===== config.mk =====
export PLATFORM = ihp-sg13g2
export DESIGN_NAME = mem_access_unit
export DESIGN_NICKNAME = d
export VERILOG_FILES = /design/src/rtl/mem_access_unit.sv
export SDC_FILE = /design/constraint.sdc
export NUM_CORES = 1
export LEC_CHECK = 0
export ABC_CLOCK_PERIOD_IN_PS = 2150
export BUFFER_PORTS_ARGS = -buffer_cell sg13g2_buf_2
export CAP_MARGIN = 20
export CORE_MARGIN = 20
export CORE_UTILIZATION = 42
export CTS_CLUSTER_SIZE = 4
export DETAILED_ROUTE_END_ITERATION = 10
export PLACE_DENSITY = 0.72
export SYNTH_ARGS = -nofsm -noshare
export SYNTH_HDL_FRONTEND = slang
export SYNTH_SLANG_ARGS = --single-unit

===== constraint.sdc =====
create_clock -name clk -period 2.15 [get_ports clk]
set_input_delay 0.215 -clock clk [delete_from_list [all_inputs] [get_ports clk]]
set_output_delay 0.215 -clock clk [all_outputs]
set_load 0.02 [all_outputs]

===== src/rtl/mem_access_unit.sv =====
// Load/store unit: converts byte/halfword/word CPU accesses into 32-bit word memory accesses.
// Define MAU_ALIGN_CHECK_EN to trap misaligned accesses instead of silently aligning them.
module mem_access_unit #(
    parameter bit          BIG_ENDIAN = 1'b0,
    parameter int unsigned ADDR_W     = 32
) (
    input  logic              clk,
    input  logic              reset,
    input  logic              req,
    input  logic              we,
    input  logic [1:0]        size,
    input  logic              sign_ext,
    input  logic [ADDR_W-1:0] addr,
    input  logic [31:0]       wdata,
    output logic              busy,
    output logic              done,
    output logic [31:0]       rdata,
    output logic              addr_error,
    output logic [ADDR_W-1:0] mem_addr,
    output logic [31:0]       mem_din,
    output logic              mem_write,
    input  logic [31:0]       mem_dout,
    input  logic              mem_busy
);
    localparam logic [1:0] SZ_BYTE = 2'b00;
    localparam logic [1:0] SZ_HALF = 2'b01;

    typedef enum logic [2:0] {IDLE, RD, RD_CAP, WR, DONE} state_t;

    state_t      state;
    logic        r_we;
    logic        r_sign;
    logic [1:0]  r_size;
    logic [1:0]  r_off;
    logic [15:0] r_wdata;

    logic [1:0]  req_off;
    logic [1:0]  byte_lane;
    logic        half_lane;
    logic [7:0]  ld_byte;
    logic [15:0] ld_half;
    logic [31:0] ld_ext;
    logic [31:0] st_merge;

    // Byte offset of the request with the low bits a wider access cannot use cleared
    always_comb begin
        req_off = 2'b00;
        if (size == SZ_BYTE) begin
            req_off = addr[1:0];
        end else if (size == SZ_HALF) begin
            req_off = {addr[1], 1'b0};
        end
    end

    assign byte_lane = BIG_ENDIAN ? ~r_off : r_off;
    assign half_lane = BIG_ENDIAN ? ~r_off[1] : r_off[1];

    // Lane extraction/extension for loads and lane merge for sub-word stores
    always_comb begin
        ld_byte = mem_dout[{byte_lane, 3'b000} +: 8];
        ld_half = mem_dout[{half_lane, 4'b0000} +: 16];
        case (r_size)
            SZ_BYTE: ld_ext = {{24{r_sign & ld_byte[7]}}, ld_byte};
            SZ_HALF: ld_ext = {{16{r_sign & ld_half[15]}}, ld_half};
            default: ld_ext = mem_dout;
        endcase
        st_merge = mem_dout;
        if (r_size == SZ_BYTE) begin
            st_merge[{byte_lane, 3'b000} +: 8] = r_wdata[7:0];
        end else if (r_size == SZ_HALF) begin
            st_merge[{half_lane, 4'b0000} +: 16] = r_wdata;
        end
    end

`ifdef MAU_ALIGN_CHECK_EN
    logic misaligned;
    assign misaligned = ((size == SZ_HALF) && addr[0]) || (size[1] && (addr[1:0] != 2'b00));
`else
    assign addr_error = 1'b0;
`endif

    always_ff @(posedge clk) begin
        if (reset) begin
            state     <= IDLE;
            busy      <= 1'b0;
            done      <= 1'b0;
            mem_write <= 1'b0;
            rdata     <= 32'h0;
            mem_addr  <= '0;
            mem_din   <= 32'h0;
            r_we      <= 1'b0;
            r_sign    <= 1'b0;
            r_size    <= 2'b00;
            r_off     <= 2'b00;
            r_wdata   <= 16'h0;
`ifdef MAU_ALIGN_CHECK_EN
            addr_error <= 1'b0;
`endif
        end else begin
            done <= 1'b0;
`ifdef MAU_ALIGN_CHECK_EN
            addr_error <= 1'b0;
`endif
            case (state)
                IDLE: begin
                    if (req) begin
                        r_we     <= we;
                        r_sign   <= sign_ext;
                        r_size   <= size;
                        r_off    <= req_off;
                        r_wdata  <= wdata[15:0];
                        mem_addr <= {addr[ADDR_W-1:2], 2'b00};
                        busy     <= 1'b1;
`ifdef MAU_ALIGN_CHECK_EN
                        if (misaligned) begin
                            state      <= DONE;
                            done       <= 1'b1;
                            addr_error <= 1'b1;
                        end else
`endif
                        if (we && size[1]) begin
                            state     <= WR;
                            mem_write <= 1'b1;
                            mem_din   <= wdata;
                        end else begin
                            state <= RD;
                        end
                    end
                end
                RD: begin
                    state <= RD_CAP;
                end
                RD_CAP: begin
                    if (!mem_busy) begin
                        if (r_we) begin
                            state     <= WR;
                            mem_write <= 1'b1;
                            mem_din   <= st_merge;
                        end else begin
                            state <= DONE;
                            done  <= 1'b1;
                            rdata <= ld_ext;
                        end
                    end
                end
                WR: begin
                    if (!mem_busy) begin
                        state     <= DONE;
                        done      <= 1'b1;
                        mem_write <= 1'b0;
                    end
                end
                DONE: begin
                    state <= IDLE;
                    busy  <= 1'b0;
                end
                default: begin
                    state <= IDLE;
                    busy  <= 1'b0;
                end
            endcase
        end
    end

endmodule


==> run_summary.xml, run 1 <==
<?xml version="1.0" encoding="UTF-8"?>
<metrics>
  <group name="synth">
    <metric name="main_area_contributors_after_synthesis" unit="">sg13g2_dfrbpq_1, sg13g2_nand2_1, sg13g2_a221oi_1</metric>
    <metric name="yosysTopAreaCellShare" unit="">0.497</metric>
    <metric name="ys_ff_latch" unit="">122</metric>
    <metric name="post_synth_instance_area" unit="sq um">12000</metric>
    <metric name="synth.avg_cell_area" unit="sq um">15.4</metric>
    <metric name="synth_instances" unit="">782</metric>
    <metric name="synth.yosys.seq_area_share" unit="">0.497</metric>
    <metric name="netlist.top_cell.by_area" unit="">sg13g2_dfrbpq_1</metric>
    <metric name="synth_warnings" unit="">1</metric>
    <metric name="ys_types" unit="">29</metric>
  </group>
  <group name="layout">
    <metric name="n_antenna_cell" unit="">0</metric>
    <metric name="finish.net_count" unit="">1271</metric>
    <metric name="drive_above_1_share" unit="">0.219</metric>
    <metric name="syn2layout_area_growth" unit="%">34.8</metric>
    <metric name="fillCellCount" unit="">1581</metric>
  </group>
  <group name="sta">
    <metric name="grt_setup_unrepaired" unit="">false</metric>
    <metric name="finalMaxSlewViolations" unit="">0</metric>
    <metric name="hold_viol_final" unit="">0</metric>
    <metric name="finalClockSkew" unit="ns">0.00640</metric>
    <metric name="max_clock_freq" unit="MHz">641</metric>
    <metric name="fanout_violations" unit="">1</metric>
    <metric name="timing.final.setup_violations" unit="">0</metric>
    <metric name="period_share" unit="">0.726</metric>
    <metric name="setup_tns" unit="ns">0</metric>
    <metric name="slew_headroom" unit="">0.858</metric>
    <metric name="worst-slew-pin-transition" unit="ns">0.356</metric>
    <metric name="smallest_hold_slack" unit="ns">0.0201</metric>
    <metric name="finalWorstPathRequiredPeriod" unit="ns">1.56</metric>
  </group>
  <group name="clock_network">
    <metric name="htree_num_levels" unit="">5</metric>
    <metric name="cts_bufs_inserted" unit="">49</metric>
    <metric name="postCtsSetupBuffers" unit="">0</metric>
    <metric name="insertion_delay" unit="ns">0.37</metric>
    <metric name="cts_tree" unit="">done</metric>
    <metric name="cts-root-buf" unit="">sg13g2_buf_8</metric>
    <metric name="clock_sinks" unit="">122</metric>
    <metric name="clk_pin_slew" unit="ns">0.02</metric>
    <metric name="clk_path_buf_depth" unit="">3</metric>
  </group>
  <group name="worst_setup_path">
    <metric name="worst_setup_path_start_kind" unit="">register</metric>
    <metric name="crit_path_max_fanout" unit="">8</metric>
    <metric name="reg2regPathDepth" unit="">7</metric>
    <metric name="r2r-end" unit="">mem_addr[31]</metric>
    <metric name="reg2reg_from" unit="">state[0]</metric>
    <metric name="critical_path.endpoint_type" unit="">register</metric>
    <metric name="timing_worst_setup_path_type" unit="">reg -&gt; reg</metric>
    <metric name="timing.reg2reg.setup_slack" unit="ns">0.59</metric>
    <metric name="crit_arrival" unit="ns">1.79</metric>
    <metric name="crit_required" unit="ns">2.38</metric>
  </group>
  <group name="floorplan">
    <metric name="die_w" unit="um">209</metric>
    <metric name="die_y" unit="um">209</metric>
    <metric name="tap_cells" unit="">0</metric>
    <metric name="core_area" unit="sq um">28100</metric>
    <metric name="initial_core_util" unit="">0.428</metric>
    <metric name="ioPinCount" unit="">204</metric>
    <metric name="dieArea" unit="sq um">43800</metric>
    <metric name="rows" unit="">44</metric>
  </group>
  <group name="global_route">
    <metric name="number_of_global_route_vias_before_repair" unit="">6883</metric>
    <metric name="grt_max_degree" unit="">17</metric>
    <metric name="antenna_violations_before_repair" unit="">0</metric>
    <metric name="grt_pass1_wl" unit="mm">47.9</metric>
    <metric name="grt_usage" unit="">0.0961</metric>
    <metric name="grt.overflow.total" unit="">0</metric>
  </group>
  <group name="routing">
    <metric name="highest_layer" unit="">Metal5</metric>
    <metric name="dr_wl_metal3" unit="mm">15.0</metric>
    <metric name="routed-via-count" unit="">6641</metric>
    <metric name="drt_first_pass_iters" unit="">4</metric>
    <metric name="post_drt_via_cell_ratio" unit="">5.67</metric>
    <metric name="post-route-drc-count" unit="">0</metric>
    <metric name="wl_metal2" unit="mm">15.6</metric>
    <metric name="drtIter0Drc" unit="">447</metric>
    <metric name="wl_metal4" unit="mm">1.17</metric>
    <metric name="detail-route-antenna-nets" unit="">0</metric>
    <metric name="drt-total-wl" unit="mm">31.8</metric>
    <metric name="avgRoutedWirePerCell" unit="um">27.2</metric>
  </group>
  <group name="job">
    <metric name="max_cap_violations" unit="">0</metric>
  </group>
  <group name="min_path">
    <metric name="worstHoldPathType" unit="">in -&gt; reg</metric>
    <metric name="worst_hold_path.num_cells" unit="">3</metric>
    <metric name="min_to" unit="">mem_addr[14]</metric>
    <metric name="hp-start" unit="">addr[14]</metric>
  </group>
  <group name="power">
    <metric name="p_per_area" unit="nW/um^2">440</metric>
    <metric name="p_leak" unit="nW">833</metric>
    <metric name="worst_case_vdd_ir_drop" unit="mV">8.76</metric>
  </group>
  <group name="outcome">
    <metric name="failing_checks" unit="">max-fanout violations</metric>
    <metric name="run_status" unit="">finished with violations</metric>
  </group>
  <group name="placement">
    <metric name="placement.io_buffers" unit="">200</metric>
    <metric name="globalplace.congestion" unit="">0.575</metric>
    <metric name="dp.final_hpwl" unit="mm">25.5</metric>
  </group>
</metrics>
[synthesized netlist by cell type (all sizes together)]
master / number
a21oi: 91
a221oi: 55
and2: 3
and3: 8
buf: 81
dfrbpq: 122
inv: 41
mux2: 9
nand2: 160
nand2b: 9
nand3: 41
nand3b: 19
nor2: 33
nor2b: 7
nor3: 11
nor4: 3
o21ai: 74
or2: 4
or3: 8
or4: 1
tiehi: 1
tielo: 1
[where the power goes]
part,switching [mW],internal [mW]
clock,0.884,2.21
combinational,0.445,0.261
sequential,0.0622,3.27
total,1.39,5.74
[cell type report]
type	count	area, sq um	area share
repair buffers	292	2510	0.155
multi-input cells	536	5070	0.313
tie cells	125	907	0.0559
clock buffers	49	1500	0.0927
inverters	41	223	0.0138
flip-flops and latches	122	5980	0.368
clock inverters	6	32.7	0.00201
[placed cells by master, fill, tap and decap left out, drive strengths merged, types with 11 or more instances in the layout]
cell / Yosys / routed
nor3: 11 / 11
nor2: 33 / 33
nand2: 160 / 160
inv: 41 / 47
nand3b: 19 / 19
a21oi: 91 / 91
nand3: 41 / 41
o21ai: 74 / 74
dfrbpq: 122 / 122
a221oi: 55 / 55
buf: 81 / 338
tiehi: 1 / 122
[worst max-delay path, cell delays in order (launching register included)]
cell and delay, ns:
sg13g2_dfrbpq_1 0.19, sg13g2_buf_1 0.14, sg13g2_nor4_2 0.31, sg13g2_buf_1 0.22, sg13g2_buf_1 0.20, sg13g2_buf_1 0.20
sg13g2_nand2_1 0.09, sg13g2_a21oi_1 0.08
[flip-flops by register name (all words and copies together) (netlist names), 2 cells and up]
signal,count
mem_din,32
rdata,32
mem_addr,30
r_wdata,16
state,3
byte_lane,2
r_size,2
[how the worst max path moves through the flow]
stage	startpoint	endpoint	slack [ns]	cells after the start
6_report	state[0]	mem_addr[31]	0.59	7
3_3_place_gp	state[0]	mem_addr[20]	0.66	7
2_1_floorplan	mem_busy	rdata[2]	1.09	6
5_1_grt	state[0]	mem_addr[22]	0.40	7
3_5_place_dp	state[0]	mem_addr[13]	0.59	7
4_1_cts	state[0]	mem_addr[31]	0.57	7
[logic make-up (layout without fill, tap and decap cells)]
family	Yosys count	count (layout)	share of synthesized area
AO/OA/AOI/OAI	220	220	0.192
AND/OR/NAND/NOR	307	307	0.216
flip-flops	122	122	0.497
other	2	125	0.00121
buffers and inverters	122	388	0.0807
multiplexers	9	9	0.0136
[through the flow]
| stage | util | instances | area, sq um | worst slack [ns] | total power, mW |
|---|---|---|---|---|---|
| floorplan | - | 905 | 12900 | 1.09 | 3.77 |
| global placement | 0.521 | 1113 | 14600 | 0.656 | 4.04 |
| detailed placement | 0.521 | 1113 | 14600 | 0.586 | 4.05 |
| CTS | 0.576 | 1169 | 16200 | 0.573 | 7.15 |
| global route | 0.577 | 1171 | 16200 | 0.403 | 7.36 |
| finish | 0.577 | 1171 | 16200 | 0.590 | 7.13 |
[routing by layer]
| metal | up-vias | global-route usage |
|---|---|---|
| Metal2 | 3000 | 0.231 |
| Metal5 | - | 0 |
| Metal4 | 2 | 0.00282 |
| Metal1 | 3459 | - |
| Metal3 | 180 | 0.159 |
[repair_timing]
item	in CTS	in global routing
hold buffers	1	2
gates resized for setup	0	0
hold endpoints to repair	1	2
(Power assumes the default switching activity.)
==> run 2, diff against run 1 <==
--- a/config.mk
+++ b/config.mk
@@ -5,14 +5,14 @@
 export SDC_FILE = /design/constraint.sdc
 export NUM_CORES = 1
 export LEC_CHECK = 0
-export ABC_CLOCK_PERIOD_IN_PS = 2150
+export ABC_CLOCK_PERIOD_IN_PS = 1300
 export BUFFER_PORTS_ARGS = -buffer_cell sg13g2_buf_2
 export CAP_MARGIN = 20
 export CORE_MARGIN = 20
 export CORE_UTILIZATION = 42
 export CTS_CLUSTER_SIZE = 4
 export DETAILED_ROUTE_END_ITERATION = 10
-export PLACE_DENSITY = 0.72
+export PLACE_DENSITY = 0.74
 export SYNTH_ARGS = -nofsm -noshare
 export SYNTH_HDL_FRONTEND = slang
 export SYNTH_SLANG_ARGS = --single-unit
==> constraint.sdc (replaced) <==
create_clock -name clk -period 1.3 [get_ports clk]
set_input_delay 0.13 -clock clk [delete_from_list [all_inputs] [get_ports clk]]
set_output_delay 0.13 -clock clk [all_outputs]
set_load 0.02 [all_outputs]
==> run_summary.xml, run 2 (synthesis gave the netlist of run 1 again) <==
<?xml version="1.0" encoding="UTF-8"?>
<metrics>
  <group name="worst_setup_path">
    <metric name="timing.critical_path.buf_inv" unit="">3</metric>
    <metric name="worst_setup_path_start_kind" unit="">register</metric>
    <metric name="reg2reg_from" unit="">byte_lane[1]</metric>
    <metric name="crit_top_cell" unit="">sg13g2_buf_1</metric>
    <metric name="critical_path.endpoint_type" unit="">register</metric>
    <metric name="r2r-end" unit="">rdata[4]</metric>
    <metric name="critPathTopFamily" unit="">buffers and inverters</metric>
    <metric name="crit_arrival" unit="ns">1.46</metric>
    <metric name="timing.reg2reg.setup_slack" unit="ns">0.06</metric>
    <metric name="crit_required" unit="ns">1.52</metric>
    <metric name="path_cells" unit="">buf_8 &gt; buf_1 &gt; buf_1 &gt; nand3_1 &gt; o21ai_1 &gt; nand2_1 &gt; a221oi_1</metric>
    <metric name="reg2regPathDepth" unit="">7</metric>
    <metric name="crit_path_max_fanout" unit="">8</metric>
    <metric name="slowest_delay" unit="ns">0.25</metric>
    <metric name="timing_worst_setup_path_type" unit="">reg -&gt; reg</metric>
    <metric name="crit_path_top_delay_cell" unit="">sg13g2_dfrbpq_1</metric>
  </group>
  <group name="sta">
    <metric name="timing.final.ws_setup" unit="ns">0.0601</metric>
    <metric name="setup_tns" unit="ns">0</metric>
    <metric name="fanout_violations" unit="">1</metric>
    <metric name="worst-slew-pin-transition" unit="ns">0.266</metric>
    <metric name="hold_viol_final" unit="">0</metric>
    <metric name="timing.final.setup_violations" unit="">0</metric>
    <metric name="grt_setup_unrepaired" unit="">false</metric>
    <metric name="period_share" unit="">0.954</metric>
    <metric name="finalClockSkew" unit="ns">0.00860</metric>
    <metric name="finalWorstPathRequiredPeriod" unit="ns">1.24</metric>
    <metric name="finalMaxSlewViolations" unit="">0</metric>
    <metric name="max_clock_freq" unit="MHz">807</metric>
    <metric name="slew_headroom" unit="">0.894</metric>
  </group>
  <group name="placement">
    <metric name="dp_slack" unit="ns">-0.00213</metric>
    <metric name="post_dp_cell_area" unit="sq um">14900</metric>
    <metric name="placed_cells_incl_taps" unit="">1136</metric>
    <metric name="globalplace.congestion" unit="">0.599</metric>
    <metric name="placement.io_buffers" unit="">200</metric>
    <metric name="dp.final_hpwl" unit="mm">27.0</metric>
  </group>
  <group name="floorplan">
    <metric name="rows" unit="">44</metric>
    <metric name="die_w" unit="um">209</metric>
    <metric name="die_y" unit="um">209</metric>
    <metric name="core_area" unit="sq um">28100</metric>
    <metric name="ioPinCount" unit="">204</metric>
    <metric name="dieArea" unit="sq um">43800</metric>
    <metric name="initial_core_util" unit="">0.428</metric>
    <metric name="tap_cells" unit="">0</metric>
  </group>
  <group name="power">
    <metric name="seqPwrFrac" unit="">0.459</metric>
    <metric name="switching_share" unit="">0.196</metric>
    <metric name="internal-power" unit="mW">9.67</metric>
    <metric name="p_leak" unit="nW">774</metric>
    <metric name="worst_case_vdd_ir_drop" unit="mV">16.2</metric>
    <metric name="share_clk_of_total_power" unit="">0.424</metric>
    <metric name="power_frac_comb" unit="">0.116</metric>
    <metric name="p_per_area" unit="nW/um^2">674</metric>
    <metric name="power.switching" unit="mW">2.36</metric>
  </group>
  <group name="layout">
    <metric name="fin_util" unit="">0.636</metric>
    <metric name="drive_above_1_share" unit="">0.226</metric>
    <metric name="layout.cells.most_common" unit="">sg13g2_buf_2</metric>
    <metric name="syn2layout_area_growth" unit="%">48.4</metric>
    <metric name="commonest_cells_after_routing_fill_and_taps_aside" unit="">sg13g2_buf_2, sg13g2_nand2_1, sg13g2_tiehi</metric>
    <metric name="finish.net_count" unit="">1380</metric>
    <metric name="n_antenna_cell" unit="">0</metric>
    <metric name="layout.cells.non_filler" unit="">1280</metric>
    <metric name="fillCellCount" unit="">1423</metric>
    <metric name="post-route-cell-area" unit="sq um">17900</metric>
    <metric name="layout_top_registers" unit="">mem_din (32), rdata (32), mem_addr (30)</metric>
  </group>
  <group name="routing">
    <metric name="detail-route-antenna-nets" unit="">0</metric>
    <metric name="drtIter0Drc" unit="">472</metric>
    <metric name="wl_metal4" unit="mm">1.99</metric>
    <metric name="post-route-drc-count" unit="">0</metric>
    <metric name="drt_first_pass_iters" unit="">5</metric>
    <metric name="wl_metal2" unit="mm">18.1</metric>
    <metric name="post_drt_via_cell_ratio" unit="">5.73</metric>
    <metric name="routed-via-count" unit="">7338</metric>
    <metric name="avgRoutedWirePerCell" unit="um">28.0</metric>
    <metric name="drt-total-wl" unit="mm">35.9</metric>
    <metric name="dr_wl_metal3" unit="mm">15.7</metric>
  </group>
  <group name="global_route">
    <metric name="number_of_global_route_vias_before_repair" unit="">7527</metric>
    <metric name="grt_max_degree" unit="">17</metric>
    <metric name="grt_usage" unit="">0.108</metric>
    <metric name="grt_pass1_wl" unit="mm">53.8</metric>
    <metric name="antenna_violations_before_repair" unit="">0</metric>
    <metric name="grt.overflow.total" unit="">0</metric>
  </group>
  <group name="clock_network">
    <metric name="cts-root-buf" unit="">sg13g2_buf_8</metric>
    <metric name="cts_tree" unit="">done</metric>
    <metric name="clk_pin_slew" unit="ns">0.02</metric>
    <metric name="cts_bufs_inserted" unit="">49</metric>
    <metric name="htree_num_levels" unit="">5</metric>
    <metric name="clock_sinks" unit="">122</metric>
    <metric name="clk_path_buf_depth" unit="">3</metric>
    <metric name="insertion_delay" unit="ns">0.37</metric>
  </group>
  <group name="job">
    <metric name="max_cap_violations" unit="">0</metric>
  </group>
  <group name="outcome">
    <metric name="failing_checks" unit="">max-fanout violations</metric>
    <metric name="run_status" unit="">finished with violations</metric>
  </group>
  <group name="min_path">
    <metric name="worstHoldPathType" unit="">in -&gt; reg</metric>
    <metric name="min_to" unit="">state[2]</metric>
    <metric name="hp-start" unit="">mem_busy</metric>
    <metric name="worst_hold_path.num_cells" unit="">3</metric>
  </group>
</metrics>
## run 2: cell types whose count changed in the layout (fill, tap and decap cells not counted), sizes merged
| cell | change |
|---|---|
| buf | +30 |
| dlygate4sd3 | +79 |
## run 2: stage by stage
step                      total power, mW  hold WS [ns]
after global routing                 12.4       0.00185
after global placement               6.73         0.281
final                                12.0        0.0203
after CTS                            12.0      0.000485
after floorplan                      6.23         0.236
after detailed placement             6.76         0.280
## run 2: per-layer routing
layer	global-route usage	part of all wire	up-vias
Metal1	-	-	3669
Metal2	0.271	0.51	3393
Metal3	0.169	0.44	273
Metal4	0.00353	0.055	3
Metal5	0	0.00053	-
## run 2: how the worst max path moves through the flow
stage / to / slack (ns) / depth (start not counted) / startpoint
after floorplan: rdata[2] / 0.25 / 7 / state[1]
after global placement: mem_din[15] / 0.06 / 7 / state[2]
after detailed placement: rdata[21] / -0.002 / 5 / state[1]
after CTS: rdata[12] / 0.007 / 5 / state[1]
after global routing: mem_din[2] / 0.002 / 6 / state[2]
final: rdata[4] / 0.06 / 7 / byte_lane[1]
## run 2: final cells by class
class	count	area (sq um)	share of cell area
clock buffer	49	1500	0.0842
inverter	41	223	0.0125
timing repair buffer	401	4130	0.231
tie	125	907	0.0508
multi-input combinational	536	5080	0.285
sequential	122	5980	0.335
clock inverter	6	32.7	0.00183
## run 2: tightest hold or removal path, stage by stage
cell and delay [ns]:
sg13g2_buf_2 0.07, sg13g2_nand2b_2 0.10, sg13g2_nor4_1 0.04
## run 2: repair_timing
item	4_1_cts	5_1_grt
resized for setup	2	12
pin swaps	1	2
endpoints found under the hold margin	88	0
hold buffers	82	0
setup buffers	2	5
endpoints found under the setup margin	1	69
## run 2: power groups by stage
stage	logic, mW	clock network [mW]	registers [mW]
after floorplan	0.612	0	5.62
after global placement	1.18	0	5.55
after detailed placement	1.20	0	5.56
after CTS	1.36	5.16	5.52
after global routing	1.52	5.35	5.54
final	1.40	5.11	5.53
==> run 3, diff against run 2 <==
--- a/config.mk
+++ b/config.mk
@@ -9,10 +9,11 @@
 export BUFFER_PORTS_ARGS = -buffer_cell sg13g2_buf_2
 export CAP_MARGIN = 20
 export CORE_MARGIN = 20
-export CORE_UTILIZATION = 42
+export CORE_UTILIZATION = 29
 export CTS_CLUSTER_SIZE = 4
 export DETAILED_ROUTE_END_ITERATION = 10
-export PLACE_DENSITY = 0.74
+export GPL_TIMING_DRIVEN = 0
+export PLACE_DENSITY = 0.56
 export SYNTH_ARGS = -nofsm -noshare
 export SYNTH_HDL_FRONTEND = slang
 export SYNTH_SLANG_ARGS = --single-unit
==> run_summary.xml, run 3 (synthesis gave the netlist of run 1 again) <==
<?xml version="1.0" encoding="UTF-8"?>
<metrics>
  <group name="outcome">
    <metric name="run_status" unit="">finished with violations</metric>
    <metric name="failing_checks" unit="">max-fanout violations</metric>
  </group>
  <group name="power">
    <metric name="share_clk_of_total_power" unit="">0.419</metric>
    <metric name="switching_share" unit="">0.204</metric>
    <metric name="internal-power" unit="mW">9.82</metric>
    <metric name="worst_case_vdd_ir_drop" unit="mV">10.4</metric>
    <metric name="p_leak" unit="nW">1490</metric>
    <metric name="p_total" unit="mW">12.3</metric>
    <metric name="p_per_area" unit="nW/um^2">652</metric>
    <metric name="seqPwrFrac" unit="">0.447</metric>
    <metric name="power_frac_comb" unit="">0.134</metric>
    <metric name="power.switching" unit="mW">2.51</metric>
  </group>
  <group name="placement">
    <metric name="placed_cells_incl_taps" unit="">1165</metric>
    <metric name="dp_slack" unit="ns">-0.371</metric>
    <metric name="post_dp_cell_area" unit="sq um">15200</metric>
    <metric name="globalplace.congestion" unit="">0.544</metric>
    <metric name="dp.final_hpwl" unit="mm">32.6</metric>
    <metric name="placement.io_buffers" unit="">199</metric>
  </group>
  <group name="global_route">
    <metric name="antenna_violations_before_repair" unit="">0</metric>
    <metric name="number_of_global_route_vias_before_repair" unit="">7738</metric>
    <metric name="grt.overflow.total" unit="">0</metric>
    <metric name="grt_usage" unit="">0.0911</metric>
    <metric name="grt_max_degree" unit="">17</metric>
    <metric name="grt_pass1_wl" unit="mm">58.8</metric>
  </group>
  <group name="sta">
    <metric name="slew_headroom" unit="">0.899</metric>
    <metric name="smallest_hold_slack" unit="ns">0.0163</metric>
    <metric name="fanout_violations" unit="">1</metric>
    <metric name="max_clock_freq" unit="MHz">777</metric>
    <metric name="finalMaxSlewViolations" unit="">0</metric>
    <metric name="finalWorstPathRequiredPeriod" unit="ns">1.29</metric>
    <metric name="grt_setup_unrepaired" unit="">true</metric>
    <metric name="setup_tns" unit="ns">0</metric>
    <metric name="hold_viol_final" unit="">0</metric>
    <metric name="timing.final.ws_setup" unit="ns">0.0131</metric>
    <metric name="worst-slew-pin-transition" unit="ns">0.253</metric>
    <metric name="timing.final.setup_violations" unit="">0</metric>
    <metric name="finalClockSkew" unit="ns">0.00608</metric>
    <metric name="period_share" unit="">0.990</metric>
  </group>
  <group name="floorplan">
    <metric name="initial_core_util" unit="">0.295</metric>
    <metric name="dieArea" unit="sq um">59400</metric>
    <metric name="tap_cells" unit="">0</metric>
    <metric name="rows" unit="">53</metric>
    <metric name="core_area" unit="sq um">40800</metric>
    <metric name="ioPinCount" unit="">204</metric>
    <metric name="die_y" unit="um">244</metric>
    <metric name="die_w" unit="um">244</metric>
  </group>
  <group name="routing">
    <metric name="drtIter0Drc" unit="">386</metric>
    <metric name="drt_first_pass_iters" unit="">4</metric>
    <metric name="drt-total-wl" unit="mm">41.1</metric>
    <metric name="avgRoutedWirePerCell" unit="um">31.1</metric>
    <metric name="post_drt_via_cell_ratio" unit="">5.55</metric>
    <metric name="routed-via-count" unit="">7341</metric>
    <metric name="detail-route-antenna-nets" unit="">0</metric>
    <metric name="post-route-drc-count" unit="">0</metric>
  </group>
  <group name="job">
    <metric name="max_cap_violations" unit="">0</metric>
  </group>
  <group name="worst_setup_path">
    <metric name="timing_worst_setup_path_type" unit="">reg -&gt; reg</metric>
    <metric name="worstSetupStartpoint" unit="">state[2]</metric>
    <metric name="crit_arrival" unit="ns">1.53</metric>
    <metric name="worst_setup_path_start_kind" unit="">register</metric>
    <metric name="crit_path_max_fanout" unit="">8</metric>
    <metric name="reg2reg_from" unit="">state[2]</metric>
    <metric name="critical_path.endpoint_type" unit="">register</metric>
    <metric name="crit_required" unit="ns">1.55</metric>
  </group>
  <group name="clock_network">
    <metric name="htree_num_levels" unit="">5</metric>
    <metric name="cts_tree" unit="">done</metric>
    <metric name="clk_path_buf_depth" unit="">3</metric>
    <metric name="insertion_delay" unit="ns">0.37</metric>
    <metric name="clk_pin_slew" unit="ns">0.02</metric>
    <metric name="clock_sinks" unit="">122</metric>
    <metric name="cts-root-buf" unit="">sg13g2_buf_8</metric>
    <metric name="cts_bufs_inserted" unit="">49</metric>
  </group>
  <group name="layout">
    <metric name="fin_util" unit="">0.464</metric>
    <metric name="commonest_cells_after_routing_fill_and_taps_aside" unit="">sg13g2_buf_2, sg13g2_nand2_1, sg13g2_tiehi</metric>
    <metric name="layout.cells.most_common" unit="">sg13g2_buf_2</metric>
    <metric name="drive_above_1_share" unit="">0.279</metric>
    <metric name="layout.cells.non_filler" unit="">1323</metric>
    <metric name="n_antenna_cell" unit="">0</metric>
    <metric name="layout_top_registers" unit="">mem_din (32), rdata (32), mem_addr (30)</metric>
    <metric name="post-route-cell-area" unit="sq um">18900</metric>
    <metric name="syn2layout_area_growth" unit="%">57.3</metric>
    <metric name="finish.net_count" unit="">1423</metric>
  </group>
  <group name="min_path">
    <metric name="hp-start" unit="">mem_busy</metric>
    <metric name="worstHoldPathType" unit="">in -&gt; reg</metric>
  </group>
</metrics>
-- run 3: changes by cell type in the layout (fill, tap and decap cells not counted), sizes merged --
cell / previous run / this run
dlygate4sd3: 82 / 77
buf: 368 / 416
-- run 3: path summary, 6_finish.rpt --
kind                                     to  slack (ns)  depth (start not counted)
worst max-delay path            mem_din[21]        0.01                          9
worst min-delay path               state[0]        0.02                          4
worst max register to register  mem_din[21]        0.01                          9
worst min register to register         busy        0.28                          2
-- run 3: per-layer routing --
| metal | global-route usage | wire (um) | vias up |
|---|---|---|---|
| Metal5 | 0 | 23 | - |
| Metal4 | 0.00178 | 1270 | 6 |
| Metal3 | 0.158 | 19600 | 194 |
| Metal2 | 0.210 | 20200 | 3368 |
| Metal1 | - | - | 3773 |
-- run 3: worst max-delay path: stages (launching register included) --
cell and delay [ns]:
sg13g2_dfrbpq_1 0.17, sg13g2_buf_4 0.09, sg13g2_nand2b_2 0.13, sg13g2_buf_1 0.08, sg13g2_nor2_2 0.14, sg13g2_buf_2 0.14
sg13g2_buf_2 0.13, sg13g2_nand3_1 0.13, sg13g2_o21ai_1 0.08, sg13g2_o21ai_1 0.08
-- run 3: repair_timing --
item                                    4_1_cts  5_1_grt
setup buffers                                25       11
pin swaps                                    19       32
hold buffers                                 77        0
hold endpoints to repair                     79        0
gates resized for setup                      71       71
endpoints found under the setup margin      108      113
-- run 3: power by group through the flow --
stage	Clock, mW	Combinational, mW	Sequential (mW)
2_1_floorplan	0	0.612	5.62
3_3_place_gp	0	1.23	5.54
3_5_place_dp	0	1.32	5.54
4_1_cts	5.23	1.58	5.50
5_1_grt	5.44	1.80	5.53
6_report	5.17	1.65	5.51
-- run 3: cell type report --
| cell class | count | area, sq um |
|---|---|---|
| Clock buffer | 49 | 1500 |
| Fill cell | 2512 | 21900 |
| Timing Repair Buffer | 371 | 4200 |
| Tie cell | 125 | 907 |
| Sequential cell | 122 | 5980 |
| Clock inverter | 6 | 32.7 |
| Buffer | 73 | 873 |
| Inverter | 41 | 225 |
| Multi-Input combinational cell | 536 | 5200 |
